[src/rtl/rom_fetch_arbiter_if.sv]
// Bundles the two requester ports and the ROM bus of rom_fetch_arbiter.
// master: the requesters and the ROM; slave: the arbiter.
interface rom_fetch_arbiter_if #(
    parameter int AW = 11,
    parameter int DW = 14
);
    logic          fetch_req;
    logic [AW-1:0] fetch_addr;
    logic          fetch_gnt;
    logic          fetch_rvalid;
    logic [DW-1:0] fetch_rdata;

    logic          dbg_req;
    logic [AW-1:0] dbg_addr;
    logic          dbg_gnt;
    logic          dbg_rvalid;
    logic [DW-1:0] dbg_rdata;

    logic [AW-1:0] rom_addr;
    logic [DW-1:0] rom_data;
    logic          oor_err;

    modport master (
        output fetch_req, fetch_addr, dbg_req, dbg_addr, rom_data,
        input  fetch_gnt, fetch_rvalid, fetch_rdata,
        input  dbg_gnt, dbg_rvalid, dbg_rdata, rom_addr, oor_err
    );

    modport slave (
        input  fetch_req, fetch_addr, dbg_req, dbg_addr, rom_data,
        output fetch_gnt, fetch_rvalid, fetch_rdata,
        output dbg_gnt, dbg_rvalid, dbg_rdata, rom_addr, oor_err
    );
endinterface

[src/rtl/rom_fetch_arbiter.sv]
// rom_fetch_arbiter: shares the combinational program ROM between the core
// fetch port and the debug readback port. One read every two cycles, fetch
// has priority over debug.
// Optional build macro ROM_ARB_STARVE_EN: debug is forced to win once it has
// lost STARVE_MAX arbitrations in a row.
//
// state | meaning
// IDLE  | may grant one requester (combinational grant)
// BUSY  | ROM addressed with addr_q; word captured at the end of this cycle
module rom_fetch_arbiter #(
    parameter int AW         = 11,
    parameter int DW         = 14,
    parameter int ROM_DEPTH  = 2048,
    parameter int STARVE_MAX = 4
) (
    input logic                clk,
    input logic                rst_n,
    rom_fetch_arbiter_if.slave bus
);
    typedef enum logic {IDLE = 1'b0, BUSY = 1'b1} state_t;

    localparam logic [AW:0] DEPTH_LIM = (AW + 1)'(ROM_DEPTH);

    state_t        state_q, state_d;
    logic [AW-1:0] addr_q;
    logic          own_dbg_q;
    logic          oor_q;
    logic          force_dbg;
    logic          any_gnt;
    logic [AW-1:0] gnt_addr;
    logic          gnt_oor;

    assign any_gnt      = bus.fetch_gnt | bus.dbg_gnt;
    assign gnt_addr     = bus.dbg_gnt ? bus.dbg_addr : bus.fetch_addr;
    assign gnt_oor      = ({1'b0, gnt_addr} >= DEPTH_LIM);
    assign bus.rom_addr = addr_q;

`ifdef ROM_ARB_STARVE_EN
    localparam int SW = $clog2(STARVE_MAX + 1);

    logic [SW-1:0] starve_cnt;

    assign force_dbg = (starve_cnt == SW'(STARVE_MAX));

    // count debug losses to fetch; any debug grant restarts the count
    always_ff @(posedge clk or negedge rst_n) begin
        if (!rst_n) begin
            starve_cnt <= '0;
        end else if (bus.dbg_gnt) begin
            starve_cnt <= '0;
        end else if (bus.fetch_gnt && bus.dbg_req && (starve_cnt != SW'(STARVE_MAX))) begin
            starve_cnt <= starve_cnt + SW'(1);
        end
    end
`else
    // strict priority: debug is never forced ahead of fetch, STARVE_MAX unused
    assign force_dbg = (STARVE_MAX < 0);
`endif

    // state register
    always_ff @(posedge clk or negedge rst_n) begin
        if (!rst_n) state_q <= IDLE;
        else        state_q <= state_d;
    end

    // next state: a grant starts a two-cycle read
    always_comb begin
        state_d = state_q;
        case (state_q)
            IDLE:    if (any_gnt) state_d = BUSY;
            BUSY:    state_d = IDLE;
            default: state_d = IDLE;
        endcase
    end

    // grant decode: at most one grant, only in IDLE
    always_comb begin
        bus.fetch_gnt = 1'b0;
        bus.dbg_gnt   = 1'b0;
        if (state_q == IDLE) begin
            if (bus.dbg_req && (force_dbg || !bus.fetch_req)) bus.dbg_gnt = 1'b1;
            else if (bus.fetch_req)                            bus.fetch_gnt = 1'b1;
        end
    end

    // latch the granted read, then return the ROM word to its owner
    always_ff @(posedge clk or negedge rst_n) begin
        if (!rst_n) begin
            addr_q           <= '0;
            own_dbg_q        <= 1'b0;
            oor_q            <= 1'b0;
            bus.oor_err      <= 1'b0;
            bus.fetch_rvalid <= 1'b0;
            bus.dbg_rvalid   <= 1'b0;
            bus.fetch_rdata  <= '0;
            bus.dbg_rdata    <= '0;
        end else begin
            bus.fetch_rvalid <= 1'b0;
            bus.dbg_rvalid   <= 1'b0;
            if (any_gnt) begin
                addr_q    <= gnt_addr;
                own_dbg_q <= bus.dbg_gnt;
                oor_q     <= gnt_oor;
                if (gnt_oor) bus.oor_err <= 1'b1;
            end
            if (state_q == BUSY) begin
                // out-of-range words read as zero whatever the ROM drives
                if (own_dbg_q) begin
                    bus.dbg_rvalid <= 1'b1;
                    bus.dbg_rdata  <= oor_q ? '0 : bus.rom_data;
                end else begin
                    bus.fetch_rvalid <= 1'b1;
                    bus.fetch_rdata  <= oor_q ? '0 : bus.rom_data;
                end
            end
        end
    end
endmodule

[src/flat_wrapper.sv]
// flat-port wrapper written by rule: the top's interface ports become plain ports
module rom_fetch_arbiter_flat 
#(
    parameter int AW         = 11,
    parameter int DW         = 14,
    parameter int ROM_DEPTH  = 2048,
    parameter int STARVE_MAX = 4
)
  (clk, rst_n, bus_fetch_req, bus_fetch_addr, bus_dbg_req, bus_dbg_addr, bus_rom_data, bus_fetch_gnt, bus_fetch_rvalid, bus_fetch_rdata, bus_dbg_gnt, bus_dbg_rvalid, bus_dbg_rdata, bus_rom_addr, bus_oor_err);
  rom_fetch_arbiter_if #(.AW(AW), .DW(DW)) bus_i ();
  input logic clk;
  input logic rst_n;
  input wire logic [$bits(bus_i.fetch_req)-1:0] bus_fetch_req;
  input wire logic [$bits(bus_i.fetch_addr)-1:0] bus_fetch_addr;
  input wire logic [$bits(bus_i.dbg_req)-1:0] bus_dbg_req;
  input wire logic [$bits(bus_i.dbg_addr)-1:0] bus_dbg_addr;
  input wire logic [$bits(bus_i.rom_data)-1:0] bus_rom_data;
  output wire logic [$bits(bus_i.fetch_gnt)-1:0] bus_fetch_gnt;
  output wire logic [$bits(bus_i.fetch_rvalid)-1:0] bus_fetch_rvalid;
  output wire logic [$bits(bus_i.fetch_rdata)-1:0] bus_fetch_rdata;
  output wire logic [$bits(bus_i.dbg_gnt)-1:0] bus_dbg_gnt;
  output wire logic [$bits(bus_i.dbg_rvalid)-1:0] bus_dbg_rvalid;
  output wire logic [$bits(bus_i.dbg_rdata)-1:0] bus_dbg_rdata;
  output wire logic [$bits(bus_i.rom_addr)-1:0] bus_rom_addr;
  output wire logic [$bits(bus_i.oor_err)-1:0] bus_oor_err;
  assign bus_i.fetch_req = bus_fetch_req;
  assign bus_i.fetch_addr = bus_fetch_addr;
  assign bus_i.dbg_req = bus_dbg_req;
  assign bus_i.dbg_addr = bus_dbg_addr;
  assign bus_i.rom_data = bus_rom_data;
  assign bus_fetch_gnt = bus_i.fetch_gnt;
  assign bus_fetch_rvalid = bus_i.fetch_rvalid;
  assign bus_fetch_rdata = bus_i.fetch_rdata;
  assign bus_dbg_gnt = bus_i.dbg_gnt;
  assign bus_dbg_rvalid = bus_i.dbg_rvalid;
  assign bus_dbg_rdata = bus_i.dbg_rdata;
  assign bus_rom_addr = bus_i.rom_addr;
  assign bus_oor_err = bus_i.oor_err;
  rom_fetch_arbiter #(.AW(AW), .DW(DW), .ROM_DEPTH(ROM_DEPTH), .STARVE_MAX(STARVE_MAX)) u_core (.clk(clk), .rst_n(rst_n), .bus(bus_i));
endmodule
[config.mk]
export PLATFORM = ihp-sg13g2
export DESIGN_NAME = rom_fetch_arbiter_flat
export DESIGN_NICKNAME = d
export VERILOG_FILES = /design/src/rtl/rom_fetch_arbiter_if.sv /design/src/rtl/rom_fetch_arbiter.sv /design/src/flat_wrapper.sv
export SDC_FILE = /design/constraint.sdc
export NUM_CORES = 1
export LEC_CHECK = 0
export ABC_AREA = 1
export BUFFER_PORTS_ARGS = -buffer_cell sg13g2_buf_2
export CAP_MARGIN = 20
export CORE_MARGIN = 30
export CORE_UTILIZATION = 44
export DETAILED_ROUTE_END_ITERATION = 8
export PLACE_DENSITY = 0.82
export SLEW_MARGIN = 10
export SYNTH_ARGS = -nofsm -noshare
export SYNTH_HDL_FRONTEND = slang
export SYNTH_SLANG_ARGS = --single-unit
[constraint.sdc]
create_clock -name clk -period 0.9 [get_ports clk]
set_clock_uncertainty 0.2 [all_clocks]
set_input_delay 0.135 -clock clk [delete_from_list [all_inputs] [get_ports clk]]
set_output_delay 0.135 -clock clk [all_outputs]
set_load 0.01 [all_outputs]
==> results of run 1 <==
==> routing by layer <==
metal | GRT usage [%] | share of wire [%]
Metal4 | 1.46 | 13
Metal2 | 18.4 | 55
Metal5 | 0 | 0
Metal3 | 7.51 | 32
==> area by class of cell <==
cell class / instances / area (µm²)
clock buffers: 9 / 131
clock inverters: 5 / 27.2
fillers: 293 / 1850
inverters: 31 / 198
multi-input cells: 129 / 1110
flip-flops and latches: 43 / 2120
tie cells: 1 / 7.26
repair buffers: 167 / 2230
==> state kept, by name, summed over array words and instances (netlist names) <==
| register | count |
|---|---|
| u_core.state_q | 1 |
| u_core.bus.fetch_rvalid | 1 |
| u_core.bus.dbg_rvalid | 1 |
| u_core.own_dbg_q | 1 |
| u_core.bus.fetch_rdata | 14 |
| u_core.bus.dbg_rdata | 14 |
| u_core.bus.rom_addr | 11 |
==> metrics by stage <==
stage	power (mW)	std cells	setup slack, ns	util, %
floorplan	3.92	217	0.0312	-
global placement	4.61	321	-0.0293	58.2
detailed placement	4.66	321	-0.0669	58.2
CTS	5.62	377	-0.156	69.8
global route	6.19	385	-0.283	76.0
finish	5.95	385	-0.232	76.0
==> where the power goes <==
| part | switching [mW] | internal, mW |
|---|---|---|
| Clock | 0.469 | 0.385 |
| Sequential | 0.194 | 3.29 |
| Combinational | 0.759 | 0.854 |
==> worst register-to-register path, stage delays in order (launching register included) <==
cell             delay (ns)
sg13g2_dfrbpq_2        0.21
sg13g2_nor2_2          0.09
sg13g2_nand2_2         0.07
sg13g2_buf_1           0.10
sg13g2_buf_8           0.09
sg13g2_buf_8           0.08
sg13g2_nand2_1         0.04
sg13g2_nand2_1         0.07
sg13g2_nand2_1         0.05
==> path summary, 6_finish.rpt <==
path / from / endpoint / slack [ns] / cells after the start
max: u_core.state_q$_DFF_PN0_ / bus_dbg_gnt / -0.23 / 5
min reg2reg: u_core.bus.dbg_rdata[9]$_DFFE_PN0P_ / u_core.bus.dbg_rdata[9]$_DFFE_PN0P_ / 0.09 / 2
max in group asynchronous: rst_n / u_core.bus.fetch_rdata[7]$_DFFE_PN0P_ / 0.01 / 4
min in group clk: u_core.bus.dbg_rdata[9]$_DFFE_PN0P_ / u_core.bus.dbg_rdata[9]$_DFFE_PN0P_ / 0.09 / 2
min: rst_n / u_core.bus.rom_addr[8]$_DFFE_PN0P_ / 0.04 / 2
max reg2reg: u_core.state_q$_DFF_PN0_ / u_core.bus.rom_addr[10]$_DFFE_PN0P_ / -0.20 / 8
==> placed cells by master (no fill, tap or decap), drive strengths merged <==
| cell | n |
|---|---|
| dfrbpq | 43 |
| inv | 36 |
| o21ai | 30 |
| tielo | 1 |
| nand2 | 75 |
| nand3 | 22 |
| nor2b | 1 |
| dlygate4sd3 | 38 |
| buf | 138 |
| nor2 | 1 |
==> logic make-up (layout without fill, tap and decap cells) <==
group	Yosys count	count (layout)	synth area share, %
AOI/OAI and AO/OA	30	30	7.84
DFF	43	43	60.7
and+or+nand+nor	99	99	22.1
other	1	1	0.209
buffers and inverters	44	212	9.15
==> what timing repair did <==
item / in CTS / in global routing
pin swaps: 4 / 7
gates resized for setup: 15 / 61
setup endpoints to repair: 31 / 52
setup buffers: 10 / 8
endpoints found under the hold margin: 43 / 4
hold buffers: 36 / 2
==> tab_implementation.tex, run 1 <==
\begin{tabular}{lr}
\hline
Metric & Value \\
\hline
\multicolumn{2}{l}{\textbf{Layout}} \\
\quad Fraction of layout instances using a drive strength above 1 & 41.6\% \\
\quad Area growth, synth to finish & 68.1\% \\
\quad Final instance area & 5830 µm² \\
\quad Number of antenna diodes & 0 \\
\quad Number of nets in the layout & 422 \\
\multicolumn{2}{l}{\textbf{Drt}} \\
\quad Total wire length & 12.0 mm \\
\quad Metal2 WL & 6.64 mm \\
\quad Post-DRT Antenna Nets & 0 \\
\quad Drt via density & 5.72 \\
\quad Metal3 WL & 3.81 mm \\
\quad DRC & 0 \\
\quad Routed WL per cell & 31.1 µm \\
\quad Detailed-route via count & 2202 \\
\quad Length of the first detailed-routing pass in iterations & 4 \\
\quad Number of DRC markers after the initial detailed-route iteration & 284 \\
\quad Metal4 Routed Length & 1.52 mm \\
\multicolumn{2}{l}{\textbf{Critical path}} \\
\quad Highest cell delay on the worst timing path & 0.21 ns \\
\quad Ordered list of cells on the worst path & nor2\_2 -> nand2\_2 -> buf\_2 -> inv\_4 -> buf\_8 \\
\quad Number of buffer and inverter instances along the worst setup path & 3 \\
\quad Arr. time, crit path & 0.80 ns \\
\quad CP endpoint kind & output port \\
\quad Crit start category & flop \\
\quad Max stage delay cell, worst path & sg13g2\_dfrbpq\_2 \\
\quad Cell family with the largest share of critical-path delay & flip-flops \\
\quad Required time at the endpoint of the critical path & 0.56 ns \\
\quad Maximum fanout count along the critical path & 3 \\
\quad Crit path kind & flop to output port \\
\multicolumn{2}{l}{\textbf{Die}} \\
\quad Die height & 149 µm \\
\quad Initial Util & 45.2\% \\
\quad Area of the die & 22100 µm² \\
\quad Tapcells & 0 \\
\quad Number of top-level pins & 84 \\
\quad Row Count & 23 \\
\quad Area of the placeable core & 7680 µm² \\
\quad Die X & 149 µm \\
\multicolumn{2}{l}{\textbf{Clock tree}} \\
\quad CTS Root Buffer Type & sg13g2\_buf\_4 \\
\quad Clock Tree Buf Depth & 2 \\
\quad Total CTS buffers & 9 \\
\quad Deepest level of the CTS H-tree & 3 \\
\quad Worst skew pair latency & 0.23 ns \\
\quad Count of clock tree sinks & 43 \\
\quad CTS clk-pin slew, worst paths & 0.05 ns \\
\quad CTS tree & built \\
\multicolumn{2}{l}{\textbf{Placement}} \\
\quad Final weighted congestion of routability-driven global placement & 0.483 \\
\quad Buffers on Ports & 82 \\
\quad HPWL after detailed placement & 7.22 mm \\
\quad Placed instance area & 4470 µm² \\
\multicolumn{2}{l}{\textbf{Synthesis}} \\
\quad Count of cell types in the netlist & 13 \\
\quad Portion of synthesized cell area occupied by the leading cell type & 60.7\% \\
\quad Synth top area cells & sg13g2\_dfrbpq\_1 (61\%), sg13g2\_nand2\_1 (15\%), sg13g2\_o21ai\_1 (7.8\%) \\
\quad Flip-flop cell with the highest count after synthesis & sg13g2\_dfrbpq\_1 \\
\quad Number of synthesis warnings & 1 \\
\quad Syn avg cell area & 16.0 µm² \\
\quad Synthesized Nets & 257 \\
\quad Mapped cell area & 3470 µm² \\
\quad Synthesized instance count & 217 \\
\quad Seq cells post-synth & 43 \\
\quad Most area-hungry cell type in the Yosys netlist & sg13g2\_dfrbpq\_1 \\
\quad Sequential fraction of the synthesis area & 60.7\% \\
\quad Commonest cells in the netlist & sg13g2\_nand2\_1 (74), sg13g2\_dfrbpq\_1 (43), sg13g2\_inv\_1 (31), sg13g2\_o21ai\_1 (30), sg13g2\_nand3\_1 (22) \\
\quad Most frequent cell after synthesis & sg13g2\_nand2\_1 \\
\multicolumn{2}{l}{\textbf{Timing}} \\
\quad Final critical-path setup slack & -0.232 ns \\
\quad Setup repair after global routing missed its margin & yes \\
\quad Fmax achieved & 884 MHz \\
\quad Pins over their fanout limit & 0 \\
\quad Worst Tran Pin Value & 0.167 ns \\
\quad Max-slew violation count & 0 \\
\quad Clock period minus final worst setup slack & 1.13 ns \\
\quad Setup Total Neg Slack & -7.09 ns \\
\quad Final setup viols & 45 \\
\quad Relative slew slack & 93.3\% \\
\quad Worst hold slack across all endpoints & 0.0412 ns \\
\quad Final worst path period share & 126\% \\
\quad Number of hold-slack violations in the final timing report & 0 \\
\multicolumn{2}{l}{\textbf{Power and ir drop}} \\
\quad Static power due to leakage & 182 nW \\
\quad Maximum vdd drop & 9.43 mV \\
\quad Power per standard cell area & 1020 nW/µm² \\
\multicolumn{2}{l}{\textbf{Min path}} \\
\quad Min-delay worst type & input port to async pin \\
\multicolumn{2}{l}{\textbf{Global route}} \\
\quad Antenna violations before repair & 0 \\
\quad Sum of overflow across all layers after global routing & 0 \\
\quad Global-route wire length before repair & 15.2 mm \\
\quad Pin count of the biggest net entering global routing & 9 \\
\quad Via count of the first global-routing pass & 2064 \\
\quad Total GRT Usage & 6.48\% \\
\multicolumn{2}{l}{\textbf{Run status}} \\
\quad Failing checks & setup timing \\
\quad Run status & complete, but fails checks \\
\multicolumn{2}{l}{\textbf{Flow run}} \\
\quad MaxCap Viol Count & 0 \\
\hline
\end{tabular}
(Power assumes the default switching activity.)
==> run 2: changes to the inputs <==
==> constraint.sdc (replaced) <==
create_clock -name clk -period 0.9 [get_ports clk]
set_clock_uncertainty 0.2 [all_clocks]
set_input_delay 0.27 -clock clk [delete_from_list [all_inputs] [get_ports clk]]
set_output_delay 0.27 -clock clk [all_outputs]
set_load 0.01 [all_outputs]
==> run 2 against run 1 <==
The run still ends with setup timing unresolved; clock power shrank 5.0%; total power grew 4.3%; setup slack lost 0.037 ns; sequential power is essentially flat; count of clock-buffer cells in the layout is the same; cell count grew 0.26%; combinational power grew 19%; global-route usage shrank 1.0 points.
==> tab_implementation.tex, run 2 (synthesis results as in run 1) <==
\begin{tabular}{lr}
\hline
Metric & Value \\
\hline
\multicolumn{2}{l}{\textbf{Global route}} \\
\quad Sum of overflow across all layers after global routing & 0 \\
\quad Via count of the first global-routing pass & 1866 \\
\quad Global-route wire length before repair & 13.1 mm \\
\quad Antenna violations before repair & 0 \\
\quad Pin count of the biggest net entering global routing & 9 \\
\quad Total GRT Usage & 5.48\% \\
\multicolumn{2}{l}{\textbf{Clock tree}} \\
\quad Clock Tree Buf Depth & 2 \\
\quad CTS tree & built \\
\quad Deepest level of the CTS H-tree & 3 \\
\quad CTS clk-pin slew, worst paths & 0.05 ns \\
\quad Total CTS buffers & 9 \\
\quad CTS Root Buffer Type & sg13g2\_buf\_4 \\
\quad Worst skew pair latency & 0.22 ns \\
\quad Count of clock tree sinks & 43 \\
\multicolumn{2}{l}{\textbf{Layout}} \\
\quad Area growth, synth to finish & 65.3\% \\
\quad Fraction of layout instances using a drive strength above 1 & 45.9\% \\
\quad Post-Route Utilization & 74.7\% \\
\quad Top library cells by usage in the layout, fill and taps aside & sg13g2\_buf\_2 (77), sg13g2\_buf\_1 (59), sg13g2\_nand2\_2 (42) \\
\quad Number of fill cells in the layout & 307 \\
\quad Number of nets in the layout & 423 \\
\quad Number of antenna diodes & 0 \\
\quad Area of the multi-input gates & 1190 µm² \\
\quad Seq. cell area & 2130 µm² \\
\quad Most common cell after layout, fill and taps aside & sg13g2\_buf\_2 \\
\quad Final instance area & 5740 µm² \\
\multicolumn{2}{l}{\textbf{Die}} \\
\quad Die height & 149 µm \\
\quad Number of top-level pins & 84 \\
\quad Initial Util & 45.2\% \\
\quad Row Count & 23 \\
\quad Area of the placeable core & 7680 µm² \\
\quad Tapcells & 0 \\
\quad Die X & 149 µm \\
\quad Area of the die & 22100 µm² \\
\multicolumn{2}{l}{\textbf{Timing}} \\
\quad Final critical-path setup slack & -0.268 ns \\
\quad Setup repair after global routing missed its margin & yes \\
\quad Worst Tran Pin Value & 0.163 ns \\
\quad Fmax achieved & 856 MHz \\
\quad Final setup viols & 85 \\
\quad Number of hold-slack violations in the final timing report & 0 \\
\quad Pins over their fanout limit & 0 \\
\quad Relative slew slack & 93.5\% \\
\quad Clock period minus final worst setup slack & 1.17 ns \\
\quad Max-slew violation count & 0 \\
\quad Setup Total Neg Slack & -9.06 ns \\
\quad Final worst path period share & 130\% \\
\multicolumn{2}{l}{\textbf{Placement}} \\
\quad HPWL after detailed placement & 7.21 mm \\
\quad Pre-CTS setup slack & -0.220 ns \\
\quad Final weighted congestion of routability-driven global placement & 0.493 \\
\quad Buffers on Ports & 82 \\
\quad Placed instance area & 4620 µm² \\
\multicolumn{2}{l}{\textbf{Drt}} \\
\quad Length of the first detailed-routing pass in iterations & 4 \\
\quad Post-DRT Antenna Nets & 0 \\
\quad Number of DRC markers after the initial detailed-route iteration & 127 \\
\quad Routed WL per cell & 26.2 µm \\
\quad Drt via density & 5.18 \\
\quad Detailed-route via count & 2000 \\
\quad DRC & 0 \\
\quad Total wire length & 10.1 mm \\
\multicolumn{2}{l}{\textbf{Flow run}} \\
\quad MaxCap Viol Count & 0 \\
\multicolumn{2}{l}{\textbf{Power and ir drop}} \\
\quad Maximum vdd drop & 12.5 mV \\
\quad Power per standard cell area & 1080 nW/µm² \\
\quad Static power due to leakage & 183 nW \\
\multicolumn{2}{l}{\textbf{Run status}} \\
\quad Failing checks & setup timing \\
\quad Run status & complete, but fails checks \\
\multicolumn{2}{l}{\textbf{Critical path}} \\
\quad Required time at the endpoint of the critical path & 0.43 ns \\
\quad Crit path kind & flop to output port \\
\quad Maximum fanout count along the critical path & 4 \\
\quad CP endpoint kind & output port \\
\quad Arr. time, crit path & 0.70 ns \\
\quad Crit start category & flop \\
\multicolumn{2}{l}{\textbf{Min path}} \\
\quad Min-delay worst type & input port to flop \\
\hline
\end{tabular}
[run 2: final timing paths]
| check | from | cells past startpoint | end | slack (ns) |
|---|---|---|---|---|
| worst max register to register | u_core.state_q$_DFF_PN0_ | 8 | u_core.bus.rom_addr[2]$_DFFE_PN0P_ | -0.17 |
| min in group asynchronous | rst_n | 2 | u_core.state_q$_DFF_PN0_ | 0.14 |
| max in group asynchronous | rst_n | 3 | u_core.bus.fetch_rdata[8]$_DFFE_PN0P_ | 0.22 |
| worst min register to register | u_core.bus.rom_addr[4]$_DFFE_PN0P_ | 2 | u_core.bus.rom_addr[4]$_DFFE_PN0P_ | 0.10 |
| worst min-delay path | bus_rom_data[8] | 3 | u_core.bus.dbg_rdata[8]$_DFFE_PN0P_ | 0.03 |
| worst max-delay path | u_core.state_q$_DFF_PN0_ | 4 | bus_dbg_gnt | -0.27 |
[run 2: what timing repair did]
item,in CTS,in global routing
gates resized for setup,26,58
setup buffers,34,18
pin swaps,2,15
setup endpoints to repair,82,86
hold buffers,0,0
[run 2: layout make-up]
class	count	share of cell area, %
Sequential cell	43	37.1
Timing Repair Buffer	168	36.0
Multi-Input combinational cell	129	20.8
Inverter	31	3.22
Clock buffer	9	2.28
Clock inverter	5	0.474
Tie cell	1	0.126
[run 2: where the power goes]
group / switching [mW] / total [mW] / internal [mW]
clock: 0.426 / 0.811 / 0.384
sequential: 0.186 / 3.48 / 3.29
combinational: 0.833 / 1.91 / 1.08
total: 1.45 / 6.20 / 4.76
[run 2: through the flow]
stage | hold slack (ns) | instances | total power [mW]
CTS | 0.0220 | 368 | 5.86
detailed placement | 0.0797 | 322 | 4.71
global placement | 0.0760 | 322 | 4.66
finish | 0.0335 | 386 | 6.20
floorplan | 0.0899 | 217 | 3.95
global route | 0.0213 | 386 | 6.47
[run 2: worst max-delay path, cell delays in order, from the launching register on]
cell and delay (ns):
sg13g2_dfrbpq_2 0.21, sg13g2_nor2_2 0.07, sg13g2_nand2_2 0.08, sg13g2_inv_4 0.04, sg13g2_buf_8 0.07
[run 2: layer usage]
layer	global-route usage (%)	vias up	routed length, µm	share of wire [%]
Metal5	0	-	0	0
Metal4	0	0	263	2.6
Metal3	6.57	44	3220	32
Metal2	16.5	913	6610	66
Metal1	-	1043	-	-
==> run 3: changes to the inputs <==
--- a/config.mk
+++ b/config.mk
@@ -9,9 +9,9 @@
 export BUFFER_PORTS_ARGS = -buffer_cell sg13g2_buf_2
 export CAP_MARGIN = 20
 export CORE_MARGIN = 30
-export CORE_UTILIZATION = 44
+export CORE_UTILIZATION = 49
 export DETAILED_ROUTE_END_ITERATION = 8
-export PLACE_DENSITY = 0.82
+export PLACE_DENSITY = 0.86
 export SLEW_MARGIN = 10
 export SYNTH_ARGS = -nofsm -noshare
 export SYNTH_HDL_FRONTEND = slang
==> constraint.sdc (replaced) <==
create_clock -name clk -period 1.3 [get_ports clk]
set_clock_uncertainty 0.2 [all_clocks]
set_input_delay 0.39 -clock clk [delete_from_list [all_inputs] [get_ports clk]]
set_output_delay 0.39 -clock clk [all_outputs]
set_load 0.01 [all_outputs]
==> run 3 against run 2 <==
Count of clock-buffer cells in the layout did not move; global-route usage about the same; the flow now finishes without violations; critical endpoint unchanged; sequential cell count stayed put; hold slack improved by 0.058 ns; largest cell class unchanged; register-to-register slack gained 0.28 ns; via count decreased by 15%.
==> tab_implementation.tex, run 3 (synthesis results as in run 1) <==
\begin{tabular}{lr}
\hline
Metric & Value \\
\hline
\multicolumn{2}{l}{\textbf{Global route}} \\
\quad Total GRT Usage & 5.53\% \\
\quad Via count of the first global-routing pass & 1705 \\
\quad Antenna violations before repair & 0 \\
\quad Global-route wire length before repair & 12.5 mm \\
\quad Sum of overflow across all layers after global routing & 0 \\
\quad Pin count of the biggest net entering global routing & 9 \\
\multicolumn{2}{l}{\textbf{Die}} \\
\quad Number of top-level pins & 84 \\
\quad Initial Util & 50.0\% \\
\quad Die X & 144 µm \\
\quad Area of the die & 20800 µm² \\
\quad Area of the placeable core & 6950 µm² \\
\quad Tapcells & 0 \\
\quad Row Count & 22 \\
\quad Die height & 144 µm \\
\multicolumn{2}{l}{\textbf{Timing}} \\
\quad Final critical-path setup slack & 0.0208 ns \\
\quad Clock period minus final worst setup slack & 1.28 ns \\
\quad Number of hold-slack violations in the final timing report & 0 \\
\quad Worst Tran Pin Value & 0.184 ns \\
\quad Final setup viols & 0 \\
\quad Max-slew violation count & 0 \\
\quad Fmax achieved & 782 MHz \\
\quad Final worst path period share & 98.4\% \\
\quad Relative slew slack & 92.7\% \\
\quad Setup repair after global routing missed its margin & yes \\
\quad Pins over their fanout limit & 0 \\
\multicolumn{2}{l}{\textbf{Placement}} \\
\quad Placed instance area & 4360 µm² \\
\quad Buffers on Ports & 82 \\
\quad Final weighted congestion of routability-driven global placement & 0.500 \\
\quad Pre-CTS setup slack & -0.00750 ns \\
\quad HPWL after detailed placement & 7.10 mm \\
\multicolumn{2}{l}{\textbf{Drt}} \\
\quad Length of the first detailed-routing pass in iterations & 4 \\
\quad Post-DRT Antenna Nets & 0 \\
\quad Metal2 WL & 5.48 mm \\
\quad Metal4 Routed Length & 171 µm \\
\quad DRC & 0 \\
\quad Drt via density & 5.03 \\
\quad Metal3 WL & 2.71 mm \\
\quad Detailed-route via count & 1704 \\
\quad Number of DRC markers after the initial detailed-route iteration & 128 \\
\quad Routed WL per cell & 24.6 µm \\
\quad Uppermost signal routing layer after detailed routing & Metal4 \\
\quad Total wire length & 8.35 mm \\
\multicolumn{2}{l}{\textbf{Critical path}} \\
\quad Arr. time, crit path & 0.69 ns \\
\quad Ordered list of cells on the worst path & nor2\_2 -> nand2\_2 -> inv\_2 -> buf\_8 \\
\quad Required time at the endpoint of the critical path & 0.71 ns \\
\quad Highest cell delay on the worst timing path & 0.21 ns \\
\quad Number of buffer and inverter instances along the worst setup path & 2 \\
\quad Cell count of the worst reg-to-reg path & 9 \\
\quad Max stage delay cell, worst path & sg13g2\_dfrbpq\_2 \\
\quad Register-to-register setup slack & 0.11 ns \\
\quad Crit start category & flop \\
\quad Cell depth of the worst setup path & 4 \\
\quad Endpoint of the lowest-slack register-to-register path & u\_core.bus.rom\_addr[2]\$\_DFFE\_PN0P\_ \\
\quad Crit path kind & flop to output port \\
\quad Cell family with the largest share of critical-path delay & flip-flops \\
\quad Maximum fanout count along the critical path & 4 \\
\quad Start of the worst register-to-register path & u\_core.state\_q\$\_DFF\_PN0\_ \\
\quad CP endpoint kind & output port \\
\quad Worst setup path startpoint & u\_core.state\_q\$\_DFF\_PN0\_ \\
\quad Setup crit end & bus\_dbg\_gnt \\
\multicolumn{2}{l}{\textbf{Layout}} \\
\quad Most common cell after layout, fill and taps aside & sg13g2\_buf\_2 \\
\quad Fraction of layout instances using a drive strength above 1 & 30.1\% \\
\quad Top library cells by usage in the layout, fill and taps aside & sg13g2\_buf\_2 (85), sg13g2\_nand2\_1 (74), sg13g2\_dfrbpq\_1 (42) \\
\quad Number of antenna diodes & 0 \\
\quad Number of fill cells in the layout & 341 \\
\quad Area growth, synth to finish & 32.0\% \\
\quad Final instance area & 4580 µm² \\
\quad Number of nets in the layout & 376 \\
\multicolumn{2}{l}{\textbf{Clock tree}} \\
\quad Count of clock tree sinks & 43 \\
\quad CTS clk-pin slew, worst paths & 0.04 ns \\
\quad Worst skew pair latency & 0.22 ns \\
\quad CTS tree & built \\
\quad Deepest level of the CTS H-tree & 3 \\
\quad Clock Tree Buf Depth & 2 \\
\quad Total CTS buffers & 9 \\
\quad CTS Root Buffer Type & sg13g2\_buf\_4 \\
\multicolumn{2}{l}{\textbf{Min path}} \\
\quad Min-delay worst type & flop to flop \\
\multicolumn{2}{l}{\textbf{Run status}} \\
\quad Run status & completed \\
\multicolumn{2}{l}{\textbf{Power and ir drop}} \\
\quad Maximum vdd drop & 7.40 mV \\
\quad Combinational share of power & 20.8\% \\
\quad Design internal power & 2.88 mW \\
\quad Static power due to leakage & 180 nW \\
\quad Sw Ratio & 22.3\% \\
\quad Power per standard cell area & 808 nW/µm² \\
\quad Clk pwr share & 15.0\% \\
\quad Sequential group share of total power & 64.2\% \\
\quad Net Switching & 0.825 mW \\
\multicolumn{2}{l}{\textbf{Flow run}} \\
\quad MaxCap Viol Count & 0 \\
\hline
\end{tabular}
run 3: worst min-delay path: cells and delay by family (launching register included):
| kind | cells | cell delay (ns) |
|---|---|---|
| and+or+nand+nor | 1 | 0.04 |
| AOI/OAI and AO/OA | 1 | 0.04 |
| DFF | 1 | 0.18 |
run 3: stage by stage:
| step | total power [mW] | std cells | utilization (%) | setup TNS [ns] | hold slack, ns |
|---|---|---|---|---|---|
| 3_3_place_gp | 3.15 | 320 | 62.7 | 0 | 0.0766 |
| 5_1_grt | 3.88 | 339 | 66.0 | -0.0416 | 0.103 |
| 3_5_place_dp | 3.18 | 321 | 62.8 | -0.0233 | 0.0806 |
| 4_1_cts | 3.75 | 338 | 65.9 | 0 | 0.0937 |
| 6_report | 3.70 | 339 | 66.0 | 0 | 0.0910 |
| 2_1_floorplan | 2.72 | 217 | - | 0 | 0.0907 |
run 3: worst min path at each step:
stage                                           start  cells after the start                                      to  slack (ns)
2_1_floorplan            u_core.own_dbg_q$_DFFE_PN0P_                      2            u_core.own_dbg_q$_DFFE_PN0P_        0.09
3_3_place_gp   u_core.bus.fetch_rdata[12]$_DFFE_PN0P_                      2  u_core.bus.fetch_rdata[12]$_DFFE_PN0P_        0.08
4_1_cts         u_core.bus.fetch_rdata[3]$_DFFE_PN0P_                      2   u_core.bus.fetch_rdata[3]$_DFFE_PN0P_        0.09
6_report          u_core.bus.dbg_rdata[7]$_DFFE_PN0P_                      2     u_core.bus.dbg_rdata[7]$_DFFE_PN0P_        0.09
3_5_place_dp    u_core.bus.fetch_rdata[3]$_DFFE_PN0P_                      2   u_core.bus.fetch_rdata[3]$_DFFE_PN0P_        0.08
5_1_grt           u_core.bus.dbg_rdata[7]$_DFFE_PN0P_                      2     u_core.bus.dbg_rdata[7]$_DFFE_PN0P_        0.10
run 3: area by class of cell:
cell class | instances | area (µm²) | area share, %
Sequential cell | 43 | 2110 | 46.0
Timing Repair Buffer | 121 | 1100 | 24.0
Multi-Input combinational cell | 129 | 1040 | 22.7
Inverter | 31 | 171 | 3.72
Clock buffer | 9 | 131 | 2.85
Clock inverter | 5 | 27.2 | 0.594
Tie cell | 1 | 7.26 | 0.158
run 3: power groups by stage:
stage,Clock [mW],Combinational [mW],Sequential [mW]
4_1_cts,0.570,0.797,2.38
6_report,0.555,0.771,2.38
5_1_grt,0.624,0.859,2.40
2_1_floorplan,0,0.263,2.45
3_3_place_gp,0,0.760,2.39
3_5_place_dp,0,0.786,2.40
run 3: layer usage:
metal | vias to the layer above | GRT usage [%]
Metal3 | 39 | 6.61
Metal1 | 944 | -
Metal2 | 721 | 16.7
Metal5 | - | 0
Metal4 | 0 | 0
run 3: timing repair:
item                                    CTS  global route
setup buffers                             3             1
resized for setup                         4             0
endpoints found under the hold margin     0             0
pin swaps                                 2             2
gates cloned                              0             0
endpoints found under the setup margin    2             2
hold buffers                              0             0
